[src/rtl/wifire_rx_bank_ctrl_pkg.sv]
// Shared types and constants for the wifire receive-side MSDU bank controller.
// Bank states, writer FSM encodings and settings-bus offsets live here.
package wifire_rx_bank_ctrl_pkg;

  localparam int unsigned NBANK  = 2;
  localparam int unsigned LEN_W  = 7;
  localparam int unsigned ADDR_W = 8;
  localparam int unsigned DATA_W = 32;
  localparam int unsigned CNT_W  = 16;

  localparam logic [1:0] BANK_FREE  = 2'd0;
  localparam logic [1:0] BANK_FILL  = 2'd1;
  localparam logic [1:0] BANK_READY = 2'd2;

  localparam logic [1:0] ST_IDLE = 2'd0;
  localparam logic [1:0] ST_RECV = 2'd1;
  localparam logic [1:0] ST_DROP = 2'd2;

  localparam logic [ADDR_W-1:0] OFF_RELEASE    = 8'd0;
  localparam logic [ADDR_W-1:0] OFF_CLEAR_DROP = 8'd1;

  typedef struct packed {
    logic [1:0]       state;
    logic [LEN_W-1:0] len;
  } bank_info_t;

endpackage

[src/rtl/wifire_rx_bank_ctrl_if.sv]
// Settings bus, decoder write path and host-side status of the MSDU bank controller.
// The controller connects through the slave modport; its driver uses master.
interface wifire_rx_bank_ctrl_if;
  import wifire_rx_bank_ctrl_pkg::*;

  logic              set_stb;
  logic [ADDR_W-1:0] set_addr;
  logic [DATA_W-1:0] set_data;
  logic              rcv_sfd_i;
  logic              rcv_running_i;
  logic              frame_done_i;
  logic [LEN_W-1:0]  len_i;
  logic              msdu_stb_i;
  logic [ADDR_W-1:0] msdu_pos_i;
  logic              wr_en_o;
  logic [ADDR_W-1:0] wr_addr_o;
  logic              rd_bank_o;
  logic [LEN_W-1:0]  frame_len_o;
  logic [2*NBANK-1:0] bank_state_o;
  logic              irq_frame_o;
  logic [CNT_W-1:0]  drop_cnt_o;

  modport master (
    output set_stb, set_addr, set_data, rcv_sfd_i, rcv_running_i,
           frame_done_i, len_i, msdu_stb_i, msdu_pos_i,
    input  wr_en_o, wr_addr_o, rd_bank_o, frame_len_o, bank_state_o,
           irq_frame_o, drop_cnt_o
  );

  modport slave (
    input  set_stb, set_addr, set_data, rcv_sfd_i, rcv_running_i,
           frame_done_i, len_i, msdu_stb_i, msdu_pos_i,
    output wr_en_o, wr_addr_o, rd_bank_o, frame_len_o, bank_state_o,
           irq_frame_o, drop_cnt_o
  );

endinterface

[src/rtl/wifire_rx_bank_ctrl_bank_slot.sv]
// One MSDU buffer bank: FREE/FILL/READY state plus the frame length latched at done.
// Allocation outranks abort/release so a bank freed this cycle can be refilled at once.
module wifire_rx_bank_ctrl_bank_slot
  import wifire_rx_bank_ctrl_pkg::*;
(
  input  logic             dsp_clk,
  input  logic             reset,
  input  logic             alloc,
  input  logic             done,
  input  logic             abort,
  input  logic             rel,
  input  logic [LEN_W-1:0] len_i,
  output bank_info_t       info
);

  always_ff @(posedge dsp_clk or posedge reset) begin
    if (reset) begin
      info <= '0;
    end else if (alloc) begin
      info.state <= BANK_FILL;
    end else if (done) begin
      info.state <= BANK_READY;
      info.len   <= len_i;
    end else if (abort || rel) begin
      info.state <= BANK_FREE;
    end
  end

endmodule

[src/rtl/wifire_rx_bank_ctrl.sv]
// Ping-pong MSDU buffer controller: assigns a free bank per frame at SFD, gates decoder
// writes into it, hands completed banks to the host oldest-first and counts dropped frames.
module wifire_rx_bank_ctrl
  import wifire_rx_bank_ctrl_pkg::*;
#(
  parameter logic [ADDR_W-1:0] BASE = 8'd0
) (
  input logic dsp_clk,
  input logic reset,
  wifire_rx_bank_ctrl_if.slave bus
);

  bank_info_t       info [NBANK];
  logic [NBANK-1:0] is_ready;
  logic [NBANK-1:0] avail;
  logic [NBANK-1:0] alloc_vec;
  logic [NBANK-1:0] done_vec;
  logic [NBANK-1:0] abort_vec;
  logic [NBANK-1:0] rel_vec;
  logic [1:0]       fsm_q, fsm_d;
  logic             wr_bank_q, wr_bank_d;
  logic             oldest_q, oldest_d;
  logic             other_bank;
  logic             run_q;
  logic             run_fall;
  logic             rd_bank_c;
  logic             rel_cmd;
  logic             clr_cmd;
  logic             drop;
  logic             rd_bank_q;
  logic             irq_q;
  logic [LEN_W-1:0] frame_len_q;
  logic [CNT_W-1:0] drop_cnt_q;
  logic             unused_ok;

  for (genvar g = 0; g < NBANK; g++) begin : g_slot
    assign is_ready[g] = (info[g].state == BANK_READY);
    wifire_rx_bank_ctrl_bank_slot u_slot (
      .dsp_clk (dsp_clk),
      .reset   (reset),
      .alloc   (alloc_vec[g]),
      .done    (done_vec[g]),
      .abort   (abort_vec[g]),
      .rel     (rel_vec[g]),
      .len_i   (bus.len_i),
      .info    (info[g])
    );
  end

  // Oldest READY bank; a lone READY bank wins regardless of the pointer.
  always_comb begin
    rd_bank_c = 1'b0;
    if (&is_ready)        rd_bank_c = oldest_q;
    else if (is_ready[1]) rd_bank_c = 1'b1;
  end

  assign rel_cmd    = bus.set_stb && (bus.set_addr == 8'(BASE + OFF_RELEASE)) && (|is_ready);
  assign clr_cmd    = bus.set_stb && (bus.set_addr == 8'(BASE + OFF_CLEAR_DROP));
  assign rel_vec[0] = rel_cmd && !rd_bank_c;
  assign rel_vec[1] = rel_cmd && rd_bank_c;
  assign run_fall   = run_q && !bus.rcv_running_i;
  assign other_bank = ~wr_bank_q;

  // Writer FSM next state and per-bank commands.
  always_comb begin
    fsm_d     = fsm_q;
    wr_bank_d = wr_bank_q;
    oldest_d  = oldest_q;
    alloc_vec = '0;
    done_vec  = '0;
    abort_vec = '0;
    avail     = '0;
    drop      = 1'b0;
    for (int i = 0; i < NBANK; i++) begin
      avail[i] = (info[i].state != BANK_READY) || rel_vec[i];
    end
    if (rel_cmd) oldest_d = ~rd_bank_c;
    if (bus.rcv_sfd_i) begin
      for (int i = 0; i < NBANK; i++) begin
        abort_vec[i] = (info[i].state == BANK_FILL);
      end
      if (avail[0]) begin
        alloc_vec[0] = 1'b1;
        wr_bank_d    = 1'b0;
        fsm_d        = ST_RECV;
      end else if (avail[1]) begin
        alloc_vec[1] = 1'b1;
        wr_bank_d    = 1'b1;
        fsm_d        = ST_RECV;
      end else begin
        drop  = 1'b1;
        fsm_d = ST_DROP;
      end
    end else begin
      case (fsm_q)
        ST_RECV: begin
          if (bus.frame_done_i) begin
            done_vec[wr_bank_q] = 1'b1;
            fsm_d               = ST_IDLE;
            if (!(is_ready[other_bank] && !rel_vec[other_bank])) oldest_d = wr_bank_q;
          end else if (run_fall) begin
            abort_vec[wr_bank_q] = 1'b1;
            fsm_d                = ST_IDLE;
          end
        end
        ST_DROP: begin
          if (bus.frame_done_i || run_fall) fsm_d = ST_IDLE;
        end
        ST_IDLE: fsm_d = ST_IDLE;
        default: fsm_d = ST_IDLE;
      endcase
    end
  end

  always_ff @(posedge dsp_clk or posedge reset) begin
    if (reset) begin
      fsm_q       <= ST_IDLE;
      wr_bank_q   <= 1'b0;
      oldest_q    <= 1'b0;
      run_q       <= 1'b0;
      rd_bank_q   <= 1'b0;
      irq_q       <= 1'b0;
      frame_len_q <= '0;
      drop_cnt_q  <= '0;
    end else begin
      fsm_q       <= fsm_d;
      wr_bank_q   <= wr_bank_d;
      oldest_q    <= oldest_d;
      run_q       <= bus.rcv_running_i;
      rd_bank_q   <= rd_bank_c;
      irq_q       <= |is_ready;
      frame_len_q <= info[rd_bank_c].len;
      if (clr_cmd) begin
        drop_cnt_q <= drop ? CNT_W'(1) : '0;
      end else if (drop && (drop_cnt_q != '1)) begin
        drop_cnt_q <= drop_cnt_q + CNT_W'(1);
      end
    end
  end

  // Write path is combinational so decoder bytes land in RAM with no added latency.
  assign bus.wr_en_o      = (fsm_q == ST_RECV) && bus.msdu_stb_i;
  assign bus.wr_addr_o    = (fsm_q == ST_RECV) ? {wr_bank_q, bus.msdu_pos_i[LEN_W-1:0]} : '0;
  assign bus.rd_bank_o    = rd_bank_q;
  assign bus.frame_len_o  = frame_len_q;
  assign bus.bank_state_o = {info[1].state, info[0].state};
  assign bus.irq_frame_o  = irq_q;
  assign bus.drop_cnt_o   = drop_cnt_q;

  assign unused_ok = ^{bus.set_data, bus.msdu_pos_i[ADDR_W-1]};

endmodule

[src/flat_wrapper.sv]
// flat-port wrapper written by rule: the top's interface ports become plain ports
module wifire_rx_bank_ctrl_flat import wifire_rx_bank_ctrl_pkg::*;
#(
  parameter logic [ADDR_W-1:0] BASE = 8'd0
)
  (dsp_clk, reset, bus_set_stb, bus_set_addr, bus_set_data, bus_rcv_sfd_i, bus_rcv_running_i, bus_frame_done_i, bus_len_i, bus_msdu_stb_i, bus_msdu_pos_i, bus_wr_en_o, bus_wr_addr_o, bus_rd_bank_o, bus_frame_len_o, bus_bank_state_o, bus_irq_frame_o, bus_drop_cnt_o);
  wifire_rx_bank_ctrl_if bus_i ();
  input logic dsp_clk;
  input logic reset;
  input wire logic [$bits(bus_i.set_stb)-1:0] bus_set_stb;
  input wire logic [$bits(bus_i.set_addr)-1:0] bus_set_addr;
  input wire logic [$bits(bus_i.set_data)-1:0] bus_set_data;
  input wire logic [$bits(bus_i.rcv_sfd_i)-1:0] bus_rcv_sfd_i;
  input wire logic [$bits(bus_i.rcv_running_i)-1:0] bus_rcv_running_i;
  input wire logic [$bits(bus_i.frame_done_i)-1:0] bus_frame_done_i;
  input wire logic [$bits(bus_i.len_i)-1:0] bus_len_i;
  input wire logic [$bits(bus_i.msdu_stb_i)-1:0] bus_msdu_stb_i;
  input wire logic [$bits(bus_i.msdu_pos_i)-1:0] bus_msdu_pos_i;
  output wire logic [$bits(bus_i.wr_en_o)-1:0] bus_wr_en_o;
  output wire logic [$bits(bus_i.wr_addr_o)-1:0] bus_wr_addr_o;
  output wire logic [$bits(bus_i.rd_bank_o)-1:0] bus_rd_bank_o;
  output wire logic [$bits(bus_i.frame_len_o)-1:0] bus_frame_len_o;
  output wire logic [$bits(bus_i.bank_state_o)-1:0] bus_bank_state_o;
  output wire logic [$bits(bus_i.irq_frame_o)-1:0] bus_irq_frame_o;
  output wire logic [$bits(bus_i.drop_cnt_o)-1:0] bus_drop_cnt_o;
  assign bus_i.set_stb = bus_set_stb;
  assign bus_i.set_addr = bus_set_addr;
  assign bus_i.set_data = bus_set_data;
  assign bus_i.rcv_sfd_i = bus_rcv_sfd_i;
  assign bus_i.rcv_running_i = bus_rcv_running_i;
  assign bus_i.frame_done_i = bus_frame_done_i;
  assign bus_i.len_i = bus_len_i;
  assign bus_i.msdu_stb_i = bus_msdu_stb_i;
  assign bus_i.msdu_pos_i = bus_msdu_pos_i;
  assign bus_wr_en_o = bus_i.wr_en_o;
  assign bus_wr_addr_o = bus_i.wr_addr_o;
  assign bus_rd_bank_o = bus_i.rd_bank_o;
  assign bus_frame_len_o = bus_i.frame_len_o;
  assign bus_bank_state_o = bus_i.bank_state_o;
  assign bus_irq_frame_o = bus_i.irq_frame_o;
  assign bus_drop_cnt_o = bus_i.drop_cnt_o;
  wifire_rx_bank_ctrl #(.BASE(BASE)) u_core (.dsp_clk(dsp_clk), .reset(reset), .bus(bus_i));
endmodule
[config.mk]
export PLATFORM = ihp-sg13g2
export DESIGN_NAME = wifire_rx_bank_ctrl_flat
export DESIGN_NICKNAME = d
export VERILOG_FILES = /design/src/rtl/wifire_rx_bank_ctrl_pkg.sv /design/src/rtl/wifire_rx_bank_ctrl_if.sv /design/src/rtl/wifire_rx_bank_ctrl_bank_slot.sv /design/src/rtl/wifire_rx_bank_ctrl.sv /design/src/flat_wrapper.sv
export SDC_FILE = /design/constraint.sdc
export NUM_CORES = 1
export LEC_CHECK = 0
export BUFFER_PORTS_ARGS = -buffer_cell sg13g2_buf_2
export CORE_ASPECT_RATIO = 0.7
export CORE_MARGIN = 30
export CORE_UTILIZATION = 50
export CTS_CLUSTER_DIAMETER = 120
export DETAILED_ROUTE_END_ITERATION = 10
export PLACE_DENSITY = 0.92
export SLEW_MARGIN = 30
export SYNTH_ARGS = -nofsm -noshare
export SYNTH_HDL_FRONTEND = slang
export SYNTH_SLANG_ARGS = --single-unit
[constraint.sdc]
create_clock -name dsp_clk -period 2 [get_ports dsp_clk]
set_clock_uncertainty 0.2 [all_clocks]
set_input_delay 0.1 -clock dsp_clk [delete_from_list [all_inputs] [get_ports dsp_clk]]
set_output_delay 0.1 -clock dsp_clk [all_outputs]
set_load 0.01 [all_outputs]
* After elaboration in Yosys (flattened, before gate mapping)
Cells that the tools add are included.
Storage, ports and cells: bits in registers 48, output and inout port bits 38, input bits 62, word-level logic and storage cells 112
Operators by class: bitwise gates (word level) 5, add/subtract/negate cells 1, $lt $le $gt $ge 4, reductions and logical operators 29, equality and inequality tests 12, mux-type cells 49
Operators by type and width (count):
- $mux W2 | 20
- $mux W16 | 2
- $mux W1 | 21
- $mux W7 | 3
- $add A16 B1 Y16 const B | 1
- $ne A16 B16 Y1 const B | 1
- $logic_and A1 B1 Y1 | 10
- $reduce_and A2 Y1 | 5
- $eq A8 B1 Y1 const B | 1
- $logic_not A8 Y1 | 1
- $mux W8 | 1
- $eq A2 B1 Y1 const B | 3
- $eq A2 B2 Y1 const B | 3
- $reduce_bool A3 Y1 | 2
- $logic_or A1 B1 Y1 | 5
- $lt A1 B2 Y1 const B | 2
- $ne A2 B2 Y1 const B | 2
- $ne A4 B3 Y1 const B | 1
- $not A1 Y1 | 4
- $pmux W2 S2 | 1
- $reduce_bool A2 Y1 | 2
- $logic_not A1 Y1 | 3
- $ne A3 B2 Y1 const B | 1
- $ge A2 B2 Y1 const B | 1
- other kinds (4) | 4

* Longest topological paths before layout
Gate-level depths: netlist of the first run.
depth after elaboration 13, mapped depth 6, depth with buffers taken out 5

* Hierarchy
A second synthesis of the first run with hierarchy kept.
Unflattened totals: cell total of the unflattened synthesis 246, area, all modules 4566.7 µm²
By module, submodules not included:
- wifire_rx_bank_ctrl | times used 1, area each 3245.8 µm², seq. area each 1469.7 µm², cells each 198
- wifire_rx_bank_ctrl_bank_slot | times used 2, area each 660.4 µm², seq. area each 440.9 µm², cells each 24

* Worst setup path before layout of the first run
Ideal clock, no wire load.
path type register -> register, start point register u_core.drop_cnt_q[1] (netlist: u_core.bus.drop_cnt_o[1]), end point register u_core.drop_cnt_q[10] (netlist: u_core.bus.drop_cnt_o[10]), arrival 1106 ps, path buffers 1, path slack 568 ps, cell stages (with the launch flop) 7, required time 1674 ps, cell sequence dfrbpq_1 and4_1 nand4_1 or3_1 buf_8 or3_2 a21oi_2
On the way: cells in the longest elaborated chain, start to end 3
Ends and longest elaborated chain:
- from (decl) | line wifire_rx_bank_ctrl.sv:33 | logic [CNT_W-1:0] drop_cnt_q;
- from (signal assigned) | line wifire_rx_bank_ctrl.sv:134 | drop_cnt_q <= drop ? CNT_W'(1) : '0;
- from (signal assigned) | line wifire_rx_bank_ctrl.sv:136 | drop_cnt_q <= drop_cnt_q + CNT_W'(1);
- $add A16 B1 Y16 / $ne A16 B16 Y1 (equally long branches) | line wifire_rx_bank_ctrl.sv:136, wifire_rx_bank_ctrl.sv:135
- $mux W16 / $logic_and A1 B1 Y1 (equally long branches) | line wifire_rx_bank_ctrl.sv:135 | end else if (drop && (drop_cnt_q != '1)) begin
- $mux W16 / $reduce_bool A2 Y1 (equally long branches)
Several ways; a longest one is shown, not always the timed one. The select of a mux whose other input is x is not followed. A chain may end at the register's enable or synchronous reset.

* Worst setup path in the final report of the first run
start point input port bus_set_stb, end point register u_core.drop_cnt_q[12] (netlist: u_core.bus.drop_cnt_o[12])
On the way: cells in the longest elaborated chain, start to end 9
Ends and longest elaborated chain:
- from (decl) | line flat_wrapper.sv:10 | input wire logic [$bits(bus_i.set_stb)-1:0] bus_set_stb;
- $logic_and A1 B1 Y1 (2 in a row) | line wifire_rx_bank_ctrl.sv:57 | assign rel_cmd = bus.set_stb && (bus.set_addr == 8'(BASE + OFF_RELEASE)) && (|is_ready);
- $logic_and A1 B1 Y1 | line wifire_rx_bank_ctrl.sv:60 | assign rel_vec[1] = rel_cmd && rd_bank_c;
- $logic_or A1 B1 Y1 | line wifire_rx_bank_ctrl.sv:75 | avail[i] = (info[i].state != BANK_READY) || rel_vec[i];
- $mux W1 | line wifire_rx_bank_ctrl.sv:86 | end else if (avail[1]) begin
- $mux W1 | line wifire_rx_bank_ctrl.sv:82 | if (avail[0]) begin
- $mux W1 | line wifire_rx_bank_ctrl.sv:78 | if (bus.rcv_sfd_i) begin
- $logic_and A1 B1 Y1 | line wifire_rx_bank_ctrl.sv:135
- $reduce_bool A2 Y1 (no line)
Several ways; a longest one is shown, not always the timed one.

==> run_results.csv, run 1 <==
group,metric,value,unit
die,start_util,51.99,%
grt,grt_start_max_net_pins,9,
synth,synth_top_area_share,53.96,%
pwr,p_per_area,488.0,nW/um^2
worst_setup_path,endpoint_kind,"flop",
clocking,clk_latency,230,ps
final_layout,drive_gt1_share,25.98,%
clocking,postCtsSetupRepairBufs,0,
pwr,power_frac_comb,19.3,%
synth,yosysWarnings,1,
timing,finalSetupTns,0,ps
route,routedWlPerCell,28.19,um
placement,placement.io_buffers,66,
worst_setup_path,crit_path_start_kind,"primary input",
timing,final.period_utilization,89.23,%
clocking,numCtsBuffers,9,
pwr,p_sw,521.0,uW
flow_run,cap_viol_max_count,0,
route,first_pass_iters,4,
synth,ys.flop_type,"dfrbpq_1",
route,antenna_left,0,
pwr,p_int,2093,uW
die,die_y,138.1,um
grt,grt_pass1_vias,2114,
clocking,ctsResizeCount,0,
grt,grt_pass1_wl,14270,um
clocking,clk_pin_slew,50,ps
die,row_count,20,
timing,drv_slew,0,
grt,track_usage,5.339,%
pwr,p_leak,0.2240,uW
synth,yosys.area_share.simple,23.06,%
synth,yosys-top-cells-area,"dfrbpq_1 (54%), mux2_1 (9.2%), nor2_1 (3.5%), and2_1 (2.7%), nand4_1 (2.5%)",
pwr,swShare,19.93,%
clocking,cts_tree,"done",
die,num_io_pins,100,
synth,ys_seq_elements,48,
synth,ys_seq_area_share,53.96,%
die,die-area,23700,um^2
route,vias,1975,
pwr,total_power,2614,uW
grt,antenna_found_initial,0,
pwr,seq_power_share,66.7,%
synth,yosys-mux-area-fraction,9.617,%
synth,syn-num-nets,295,
placement,post-dp-hpwl,7347,um
timing,slew_headroom,87.36,%
clocking,clkSinkCount,48,
timing,fmaxAchievable,560.4,MHz
synth,synth_compound_area_share,6.910,%
final_layout,final_nets,395,
timing,rsz0062_at_grt,"no",
timing,tightest_slew,317.1,ps
synth,synth_xor_area_share,1.998,%
pwr,pwr-share-clk,14.0,%
timing,hold_violations,0,
synth,syn-mean-instance-area,18.70,um^2
synth,synth_cell_type_count,32,
final_layout,antennaDiodeCount,0,
worst_setup_path,critPathKind,"primary input to flop",
synth,synth_most_common_cell,"dfrbpq_1",
clocking,cts_root_buf,"buf_4",
placement,place_congestion,0.5880,
route,vias_per_cell,5.967,
clocking,cts_hold_buffers,15,
status,status,"finished, final reports clean",
pwr,peakVddDrop,7.067,mV
synth,synth_area,4358,um^2
die,core-area,8383,um^2
final_layout,syn_to_final_growth,22.90,%
clocking,cts_max_level,3,
synth,yosysTopAreaCell,"dfrbpq_1",
timing,min_period,1785,ps
worst_setup_path,arrival,1700,ps
route,drc,0,
route,wl,9330,um
clocking,clock_path_buffers,2,
die,n_tap_cell,0,
die,dieWidth,171.6,um
grt,grt_overflow,0,
min_path,hold_path.class,"primary input to flop",
route,drt_first_iter_violations,70,
timing,report.final.setup_viol,0,
timing,drv_fanout,0,
worst_setup_path,crit_fanout,4,
synth,synth_commonest_cells,"dfrbpq_1 (48), mux2_1 (22), nor2_1 (21)",
synth,synthCells,233,
worst_setup_path,required,1910,ps
synth,synth_comb_area_leader,"simple AND/OR/NAND/NOR gates",
[path summary, 6_finish.rpt]
check                                                start                               to  slack [ps]  cells past startpoint
setup / recovery                               bus_set_stb        u_core.bus.drop_cnt_o[12]         220                      7
hold / removal                             bus_set_addr[1]        u_core.bus.drop_cnt_o[14]          60                      4
setup reg to reg           u_core.g_slot[1].u_slot.info[8]         u_core.bus.drop_cnt_o[3]         380                      7
hold reg to reg                            u_core.fsm_q[1]                  u_core.fsm_q[1]         110                      2
max in group asynchronous                            reset  u_core.g_slot[1].u_slot.info[0]         770                      5
min in group asynchronous                            reset        u_core.bus.frame_len_o[2]         330                      3
[final cells by class]
type	instances	area [um^2]
Inverter	12	65.32
Fill cell	410	3026
Sequential cell	48	2351
Timing Repair Buffer	102	996.1
Clock buffer	9	130.6
Multi-Input combinational cell	160	1813
[logic make-up (layout without fill, tap and decap cells)]
logic type,Yosys count,in the layout
DFF,48,48
and+or+nand+nor,102,102
muxes,23,23
buffers and inverters,25,123
AOI/OAI and AO/OA,29,29
xor gates and xnor gates,6,6
[flip-flops by register name (all words and copies together) (netlist names)]
register,flops
u_core.bus.drop_cnt_o,16
u_core.bus.rd_bank_o,1
u_core.fsm_q,2
u_core.bus.irq_frame_o,1
u_core.run_q,1
u_core.oldest_q,1
u_core.g_slot.u_slot.info,18
u_core.wr_bank_q,1
u_core.bus.frame_len_o,7
[power groups by stage]
stage | Clock (uW) | Combinational, uW | Sequential [uW]
6_report | 365 | 505 | 1740
3_5_place_dp | 0 | 496 | 1760
5_1_grt | 401 | 552 | 1770
4_1_cts | 375 | 514 | 1750
3_3_place_gp | 0 | 477 | 1750
2_1_floorplan | 0 | 282 | 1760
[worst max-delay path, stage by stage]
cell	delay [ps]
dlygate4sd3_1	350
buf_2	70
nand2b_1	70
dlygate4sd3_1	400
nor4_2	170
dlygate4sd3_1	480
a21oi_1	50
[through the flow]
step                      setup slack [ps]  util [%]  hold WS (ps)  cells  cell area [um^2]
after floorplan                      568.1         -        -67.77    233              4358
after global placement               469.6     59.42        0.6337    307              4981
after detailed placement             408.5     59.42         2.444    307              4981
after CTS                            230.6     63.90         62.07    331              5356
after global routing                 180.2     63.90         62.47    331              5356
final                                215.5     63.90         60.31    331              5356
[layout by cell type, fill, tap and decap left out, types with 4 or more instances in the layout]
cell	synthesis	final
nor2_1	21	21
buf_2	1	66
a21oi_1	9	9
dfrbpq_1	48	48
o21ai_1	11	11
nand2_1	11	11
nor3_1	6	6
nand2b_1	6	6
dlygate4sd3_1	0	15
nor4_1	6	6
nand3_1	6	6
buf_1	10	21
and2_1	13	13
nand4_1	10	10
buf_4	0	9
mux2_1	22	22
a21o_1	4	4
xnor2_1	6	6
inv_1	12	12
nor2b_1	4	4
[layer usage]
metal	vias up	wire length, um	track usage (%)
Metal5	-	0	0
Metal4	0	338	0
Metal3	69	4308	9.191
Metal2	860	4684	12.45
Metal1	1046	-	-
(Power assumes the default switching activity.)
==> run 2: changes to the inputs <==
--- a/config.mk
+++ b/config.mk
@@ -8,10 +8,10 @@
 export BUFFER_PORTS_ARGS = -buffer_cell sg13g2_buf_2
 export CORE_ASPECT_RATIO = 0.7
 export CORE_MARGIN = 30
-export CORE_UTILIZATION = 50
+export CORE_UTILIZATION = 54
 export CTS_CLUSTER_DIAMETER = 120
 export DETAILED_ROUTE_END_ITERATION = 10
-export PLACE_DENSITY = 0.92
+export PLACE_DENSITY = 0.95
 export SLEW_MARGIN = 30
 export SYNTH_ARGS = -nofsm -noshare
 export SYNTH_HDL_FRONTEND = slang
==> constraint.sdc (replaced) <==
create_clock -name dsp_clk -period 2.2 [get_ports dsp_clk]
set_clock_uncertainty 0.2 [all_clocks]
set_input_delay 0.11 -clock dsp_clk [delete_from_list [all_inputs] [get_ports dsp_clk]]
set_output_delay 0.11 -clock dsp_clk [all_outputs]
set_load 0.01 [all_outputs]
==> run_results.csv, run 2 (same netlist as run 1, synthesis figures left out) <==
group,metric,value,unit
status,status,"finished, final reports clean",
clocking,cts_max_level,3,
route,vias,2052,
worst_setup_path,critPathSlowestCell,"or3_1",
route,routedWlPerCell,29.37,um
route,wl,9544,um
clocking,clk_pin_slew,50,ps
worst_setup_path,crit_path_start_kind,"flop",
worst_setup_path,worst-path-buf-inv,1,
grt,grt_pass1_wl,14300,um
clocking,cts_tree,"done",
timing,fmaxAchievable,589.5,MHz
worst_setup_path,crit_cells,6,
worst_setup_path,cpLargestDelayFamily,"simple AND/OR/NAND/NOR gates",
die,num_io_pins,100,
clocking,numCtsBuffers,9,
final_layout,syn_to_final_growth,21.32,%
clocking,clkSinkCount,48,
worst_setup_path,path_cells,"nor2b_1 -> nand3_1 -> or3_1 -> buf_1 -> o21ai_1 -> a21oi_2",
final_layout,final_common_cell,"buf_2",
worst_setup_path,required,2100,ps
route,metal2Wirelength,5098,um
die,die-area,22620,um^2
die,die_y,135.2,um
worst_setup_path,arrival,1600,ps
placement,place_congestion,0.5694,
grt,grt_overflow,0,
worst_setup_path,crit_fanout,5,
timing,final.period_utilization,77.10,%
final_layout,antennaDiodeCount,0,
grt,track_usage,5.712,%
timing,tightest_slew,395.6,ps
placement,placement.io_buffers,66,
pwr,total_power,2387,uW
route,wl_metal4,330,um
flow_run,cap_viol_max_count,0,
timing,rsz0062_at_grt,"no",
final_layout,largest_register_ffs,18,
timing,report.final.setup_viol,0,
die,core-area,7688,um^2
timing,drv_slew,0,
route,drc,0,
final_layout,drive_gt1_share,26.77,%
die,row_count,19,
worst_setup_path,endpoint_kind,"flop",
route,first_pass_iters,4,
timing,drv_fanout,0,
min_path,hold_path.class,"primary input to asynchronous set/reset pin",
route,drt_first_iter_violations,127,
pwr,p_leak,0.1893,uW
clocking,clock_path_buffers,2,
final_layout,fill_cells,333,
grt,grt_start_max_net_pins,9,
die,start_util,56.69,%
final_layout,top_register,"u_core.g_slot.u_slot.info",
route,antenna_left,0,
worst_setup_path,critPathKind,"flop to flop",
clocking,ctsResizeCount,0,
route,wl_metal3,4115,um
final_layout,final_cell_mix,"buf_2 (67), dfrbpq_1 (48), mux2_1 (22), nor2_1 (21), buf_1 (17)",
grt,antenna_found_initial,0,
clocking,postCtsSetupRepairBufs,0,
pwr,peakVddDrop,6.088,mV
timing,slew_headroom,84.22,%
worst_setup_path,cpPeakStageDelay,260,ps
grt,grt_pass1_vias,2056,
timing,hold_violations,0,
final_layout,final_nets,389,
timing,finalSetupTns,0,ps
die,dieWidth,167.4,um
die,n_tap_cell,0,
clocking,cts_root_buf,"buf_4",
clocking,clk_latency,230,ps
pwr,p_per_area,451.4,nW/um^2
placement,post-dp-hpwl,7424,um
timing,min_period,1696,ps
worst_setup_path,rr_worst_depth,6,
route,vias_per_cell,6.314,
==> run 2: cell count changes in the layout (fill, tap and decap cells not counted), sizes merged <==
cell | previous run | this run
buf | 96 | 93
dlygate4sd3 | 15 | 12
==> run 2: final timing paths <==
kind	startpoint	endpoint	slack [ps]
setup / recovery	u_core.g_slot[1].u_slot.info[8]	u_core.bus.drop_cnt_o[8]	500
hold / removal	reset	u_core.g_slot[0].u_slot.info[2]	20
setup reg to reg	u_core.g_slot[1].u_slot.info[8]	u_core.bus.drop_cnt_o[8]	500
hold reg to reg	u_core.fsm_q[1]	u_core.fsm_q[1]	110
max in group asynchronous	reset	u_core.g_slot[1].u_slot.info[0]	1340
min in group dsp_clk	u_core.fsm_q[1]	u_core.fsm_q[1]	110
==> run 2: cell type report <==
cell class | count | area [um^2] | share of cell area (%)
inverters | 12 | 65.32 | 1.235
flip-flops and latches | 48 | 2351 | 44.47
clock buffers | 9 | 130.6 | 2.471
repair buffers | 96 | 927.2 | 17.54
multi-input cells | 160 | 1813 | 34.28
==> run 2: stage by stage <==
stage	setup WS, ps	area, um^2	instances	hold slack [ps]	utilization, %
after detailed placement	455.7	4961	304	11.05	64.53
final	503.7	5287	325	24.89	68.78
after CTS	511.7	5287	325	26.18	68.78
after global placement	508.2	4961	304	10.67	64.53
after global routing	426.4	5287	325	24.60	68.78
after floorplan	768.1	4358	233	-57.77	-
==> run 2: worst reg2reg max path, delay by kind of cell, from the launching register on <==
| kind | cells | stage delay, ps |
|---|---|---|
| flops | 1 | 240 |
| simple gates | 3 | 760 |
| compound gates | 2 | 230 |
| buf+inv | 1 | 150 |
==> run 2: routing by layer <==
layer	global-route usage (%)	part of all wire, %	up-vias
Metal1	-	-	1040
Metal2	14.61	53	957
Metal3	8.899	43	55
Metal4	0.08073	3.5	0
Metal5	0	0	-
==> run 2: what timing repair did <==
item / CTS / global route
setup endpoints to repair: 0 / 0
hold buffers: 12 / 0
hold endpoints to repair: 22 / 0
==> run 2: power by group <==
| group | internal, uW | total [uW] | switching (uW) |
|---|---|---|---|
| combinational | 253 | 472 | 219 |
| sequential | 1500 | 1590 | 91.8 |
| clock | 150 | 327 | 177 |
| total | 1900 | 2390 | 487 |
==> run 3: changes to the inputs <==
--- a/config.mk
+++ b/config.mk
@@ -5,13 +5,14 @@
 export SDC_FILE = /design/constraint.sdc
 export NUM_CORES = 1
 export LEC_CHECK = 0
+export ABC_AREA = 1
 export BUFFER_PORTS_ARGS = -buffer_cell sg13g2_buf_2
 export CORE_ASPECT_RATIO = 0.7
 export CORE_MARGIN = 30
-export CORE_UTILIZATION = 54
+export CORE_UTILIZATION = 50
 export CTS_CLUSTER_DIAMETER = 120
 export DETAILED_ROUTE_END_ITERATION = 10
-export PLACE_DENSITY = 0.95
+export PLACE_DENSITY = 0.93
 export SLEW_MARGIN = 30
 export SYNTH_ARGS = -nofsm -noshare
 export SYNTH_HDL_FRONTEND = slang
==> constraint.sdc (replaced) <==
create_clock -name dsp_clk -period 1.6 [get_ports dsp_clk]
set_clock_uncertainty 0.2 [all_clocks]
set_input_delay 0.08 -clock dsp_clk [delete_from_list [all_inputs] [get_ports dsp_clk]]
set_output_delay 0.08 -clock dsp_clk [all_outputs]
set_load 0.01 [all_outputs]
==> run_results.csv, run 3 <==
group,metric,value,unit
worst_setup_path,cp_common_cell,"nor3_2",
flow_run,cap_viol_max_count,0,
synth,yosysWarnings,1,
worst_setup_path,rr_worst_depth,14,
worst_setup_path,endpoint_kind,"flop",
worst_setup_path,endpoint,"u_core.bus.drop_cnt_o[9]",
timing,rsz0062_at_grt,"yes",
worst_setup_path,cpPeakStageDelay,200,ps
timing,drv_fanout,0,
final_layout,largest_register_ffs,18,
synth,ys_seq_area_share,54.61,%
route,drt_first_iter_violations,86,
clocking,cts_max_level,3,
pwr,peakVddDrop,12.84,mV
worst_setup_path,arrival,1700,ps
die,dieWidth,170.9,um
timing,fmaxAchievable,563.9,MHz
status,failed_checks,"negative setup slack",
worst_setup_path,critPathKind,"flop to flop",
timing,slew_headroom,90.11,%
clocking,cts_root_buf,"buf_4",
clocking,cts_tree,"done",
min_path,hold_path.class,"primary input to flop",
synth,synth_area,4306,um^2
route,vias_per_cell,5.419,
die,die_y,137.6,um
placement,placement.io_buffers,66,
final_layout,multi_input_area,1653,um^2
worst_setup_path,r2r_slack,-170,ps
route,vias,2211,
grt,grt_overflow,0,
worst_setup_path,path_cells,"nand2_2 -> nor3_2 -> nand4_1 -> buf_2 -> nor3_2 -> nand4_1 -> nor3_2 -> nand3_1 -> buf_4 -> buf_4 -> buf_8 -> nand3_1 -> nand2_1 -> nor2_1",
pwr,p_leak,0.2019,uW
worst_setup_path,critPathSlowestCell,"dfrbpq_2",
synth,yosys-top-cells-area,"dfrbpq_1 (55%), nand2_1 (6.9%), inv_1 (4.8%), nor2_1 (4.7%), nand3_1 (3.6%)",
grt,grt_start_max_net_pins,9,
synth,ys_seq_elements,48,
clocking,clk_latency,240,ps
die,n_tap_cell,0,
timing,min_period,1773,ps
clocking,clk_pin_slew,50,ps
synth,synth_top_area_share,54.61,%
final_layout,top_register,"u_core.g_slot.u_slot.info",
worst_setup_path,crit_fanout,6,
worst_setup_path,crit_path_start_kind,"flop",
timing,worst_slack,-173.2,ps
die,die-area,23520,um^2
grt,antenna_found_initial,0,
final_layout,design_area,5657,um^2
timing,hold_violations,0,
pwr,p_per_area,598.0,nW/um^2
placement,dpl-instance-area,5082,um^2
status,status,"finished with violations",
timing,drv_slew,0,
route,routedWlPerCell,24.07,um
final_layout,final_nets,465,
final_layout,syn_to_final_growth,31.39,%
placement,place_congestion,0.5553,
synth,ys.flop_type,"dfrbpq_1",
synth,yosysTopAreaCell,"dfrbpq_1",
clocking,numCtsBuffers,9,
final_layout,final_common_cell,"buf_2",
synth,synthCells,274,
worst_setup_path,rr_startpoint,"u_core.bus.drop_cnt_o[0]",
timing,final.period_utilization,110.8,%
final_layout,fill_cells,418,
worst_setup_path,r2r_end,"u_core.bus.drop_cnt_o[9]",
grt,grt_pass1_vias,2273,
die,num_io_pins,100,
route,wl,9822,um
grt,track_usage,5.610,%
grt,grt_pass1_wl,14880,um
pwr,total_power,3383,uW
final_layout,finish.utilization,67.78,%
final_layout,antennaDiodeCount,0,
synth,synth_cell_type_count,25,
clocking,clkSinkCount,48,
route,antenna_left,0,
timing,report.final.setup_viol,15,
placement,post-dp-hpwl,7518,um
final_layout,final_cell_mix,"buf_2 (72), buf_1 (49), dfrbpq_1 (45), inv_1 (38), nand2_1 (36)",
die,core-area,8346,um^2
worst_setup_path,required,1530,ps
route,first_pass_iters,4,
clocking,clock_path_buffers,2,
final_layout,drive_gt1_share,25.74,%
final_layout,regArea,2357,um^2
die,start_util,51.59,%
timing,tightest_slew,248.0,ps
synth,syn-mean-instance-area,15.71,um^2
die,row_count,20,
synth,synth_most_common_cell,"dfrbpq_1",
worst_setup_path,critPathLaunch,"u_core.bus.drop_cnt_o[0]",
synth,synth_commonest_cells,"dfrbpq_1 (48), nand2_1 (41), inv_1 (38)",
route,drc,0,
synth,syn-num-nets,336,
## run 3: cell count changes after synthesis, sizes merged, moves of 4 or more
cell	change
nor2b	+9
inv	+26
or3	-5
and2	-10
a21o	-4
nand2	+32
nor2	+7
nor4	-7
mux2	-16
o21ai	+6
nand3	+11
nand2b	-4
## run 3: what timing repair did
action / in CTS / in global routing
endpoints found under the setup margin: 15 / 24
endpoints found under the hold margin: 24 / 0
resized for setup: 4 / 11
setup buffers: 12 / 5
pin swaps: 1 / 7
hold buffers: 12 / 0
## run 3: per-stage QoR
step	hold WS [ps]	setup TNS, ps	std cells	setup slack (ps)
CTS	21.62	-1547	405	-115.8
detailed placement	-19.36	-1508	365	-119.6
global placement	-19.54	-640.2	365	-67.26
finish	32.07	-2191	408	-173.2
global route	34.78	-3950	408	-275.6
floorplan	-87.77	-2932	274	-215.0
## run 3: how the worst min path moves through the flow
stage / from / to / slack, ps / cells past startpoint
detailed placement: bus_rcv_running_i / u_core.run_q / -20 / 1
floorplan: bus_rcv_running_i / u_core.run_q / -90 / 0
global placement: bus_rcv_running_i / u_core.run_q / -20 / 1
CTS: bus_set_addr[0] / u_core.bus.drop_cnt_o[7] / 20 / 4
global route: bus_set_addr[0] / u_core.bus.drop_cnt_o[7] / 30 / 4
finish: bus_set_addr[0] / u_core.bus.drop_cnt_o[7] / 30 / 4
## run 3: kinds of logic after synthesis
logic type / count (synthesis) / synth area share (%)
AOI/OAI and AO/OA: 32 / 6.869
xor gates and xnor gates: 6 / 2.023
muxes: 7 / 2.950
DFF: 48 / 54.61
buffers and inverters: 52 / 7.922
and+or+nand+nor: 129 / 25.62
## run 3: metal layers
layer   wire (um)  global-route usage, %  up-vias
Metal1          -                      -     1182
Metal2       5151                  12.83      995
Metal3       4511                  9.728       34
Metal4        159                 0.1673        0
Metal5          0                      0        -
## run 3: critical path: cells and delay by family (launching register included)
family	cells	cell delay (ps)
AND/OR/NAND/NOR	10	880
flip-flops	1	200
buffers and inverters	4	360
## run 3: area by class of cell
| class | count | share of cell area, % |
|---|---|---|
| inverters | 38 | 3.656 |
| repair buffers | 132 | 22.26 |
| multi-input cells | 174 | 29.22 |
| flip-flops and latches | 48 | 41.66 |
| clock buffers | 16 | 3.207 |
## run 3: where the power goes
part / switching [uW] / total, uW / internal (uW)
Clock: 277 / 533 / 256
Combinational: 352 / 693 / 341
Sequential: 93.4 / 2160 / 2060
Total: 722 / 3380 / 2660
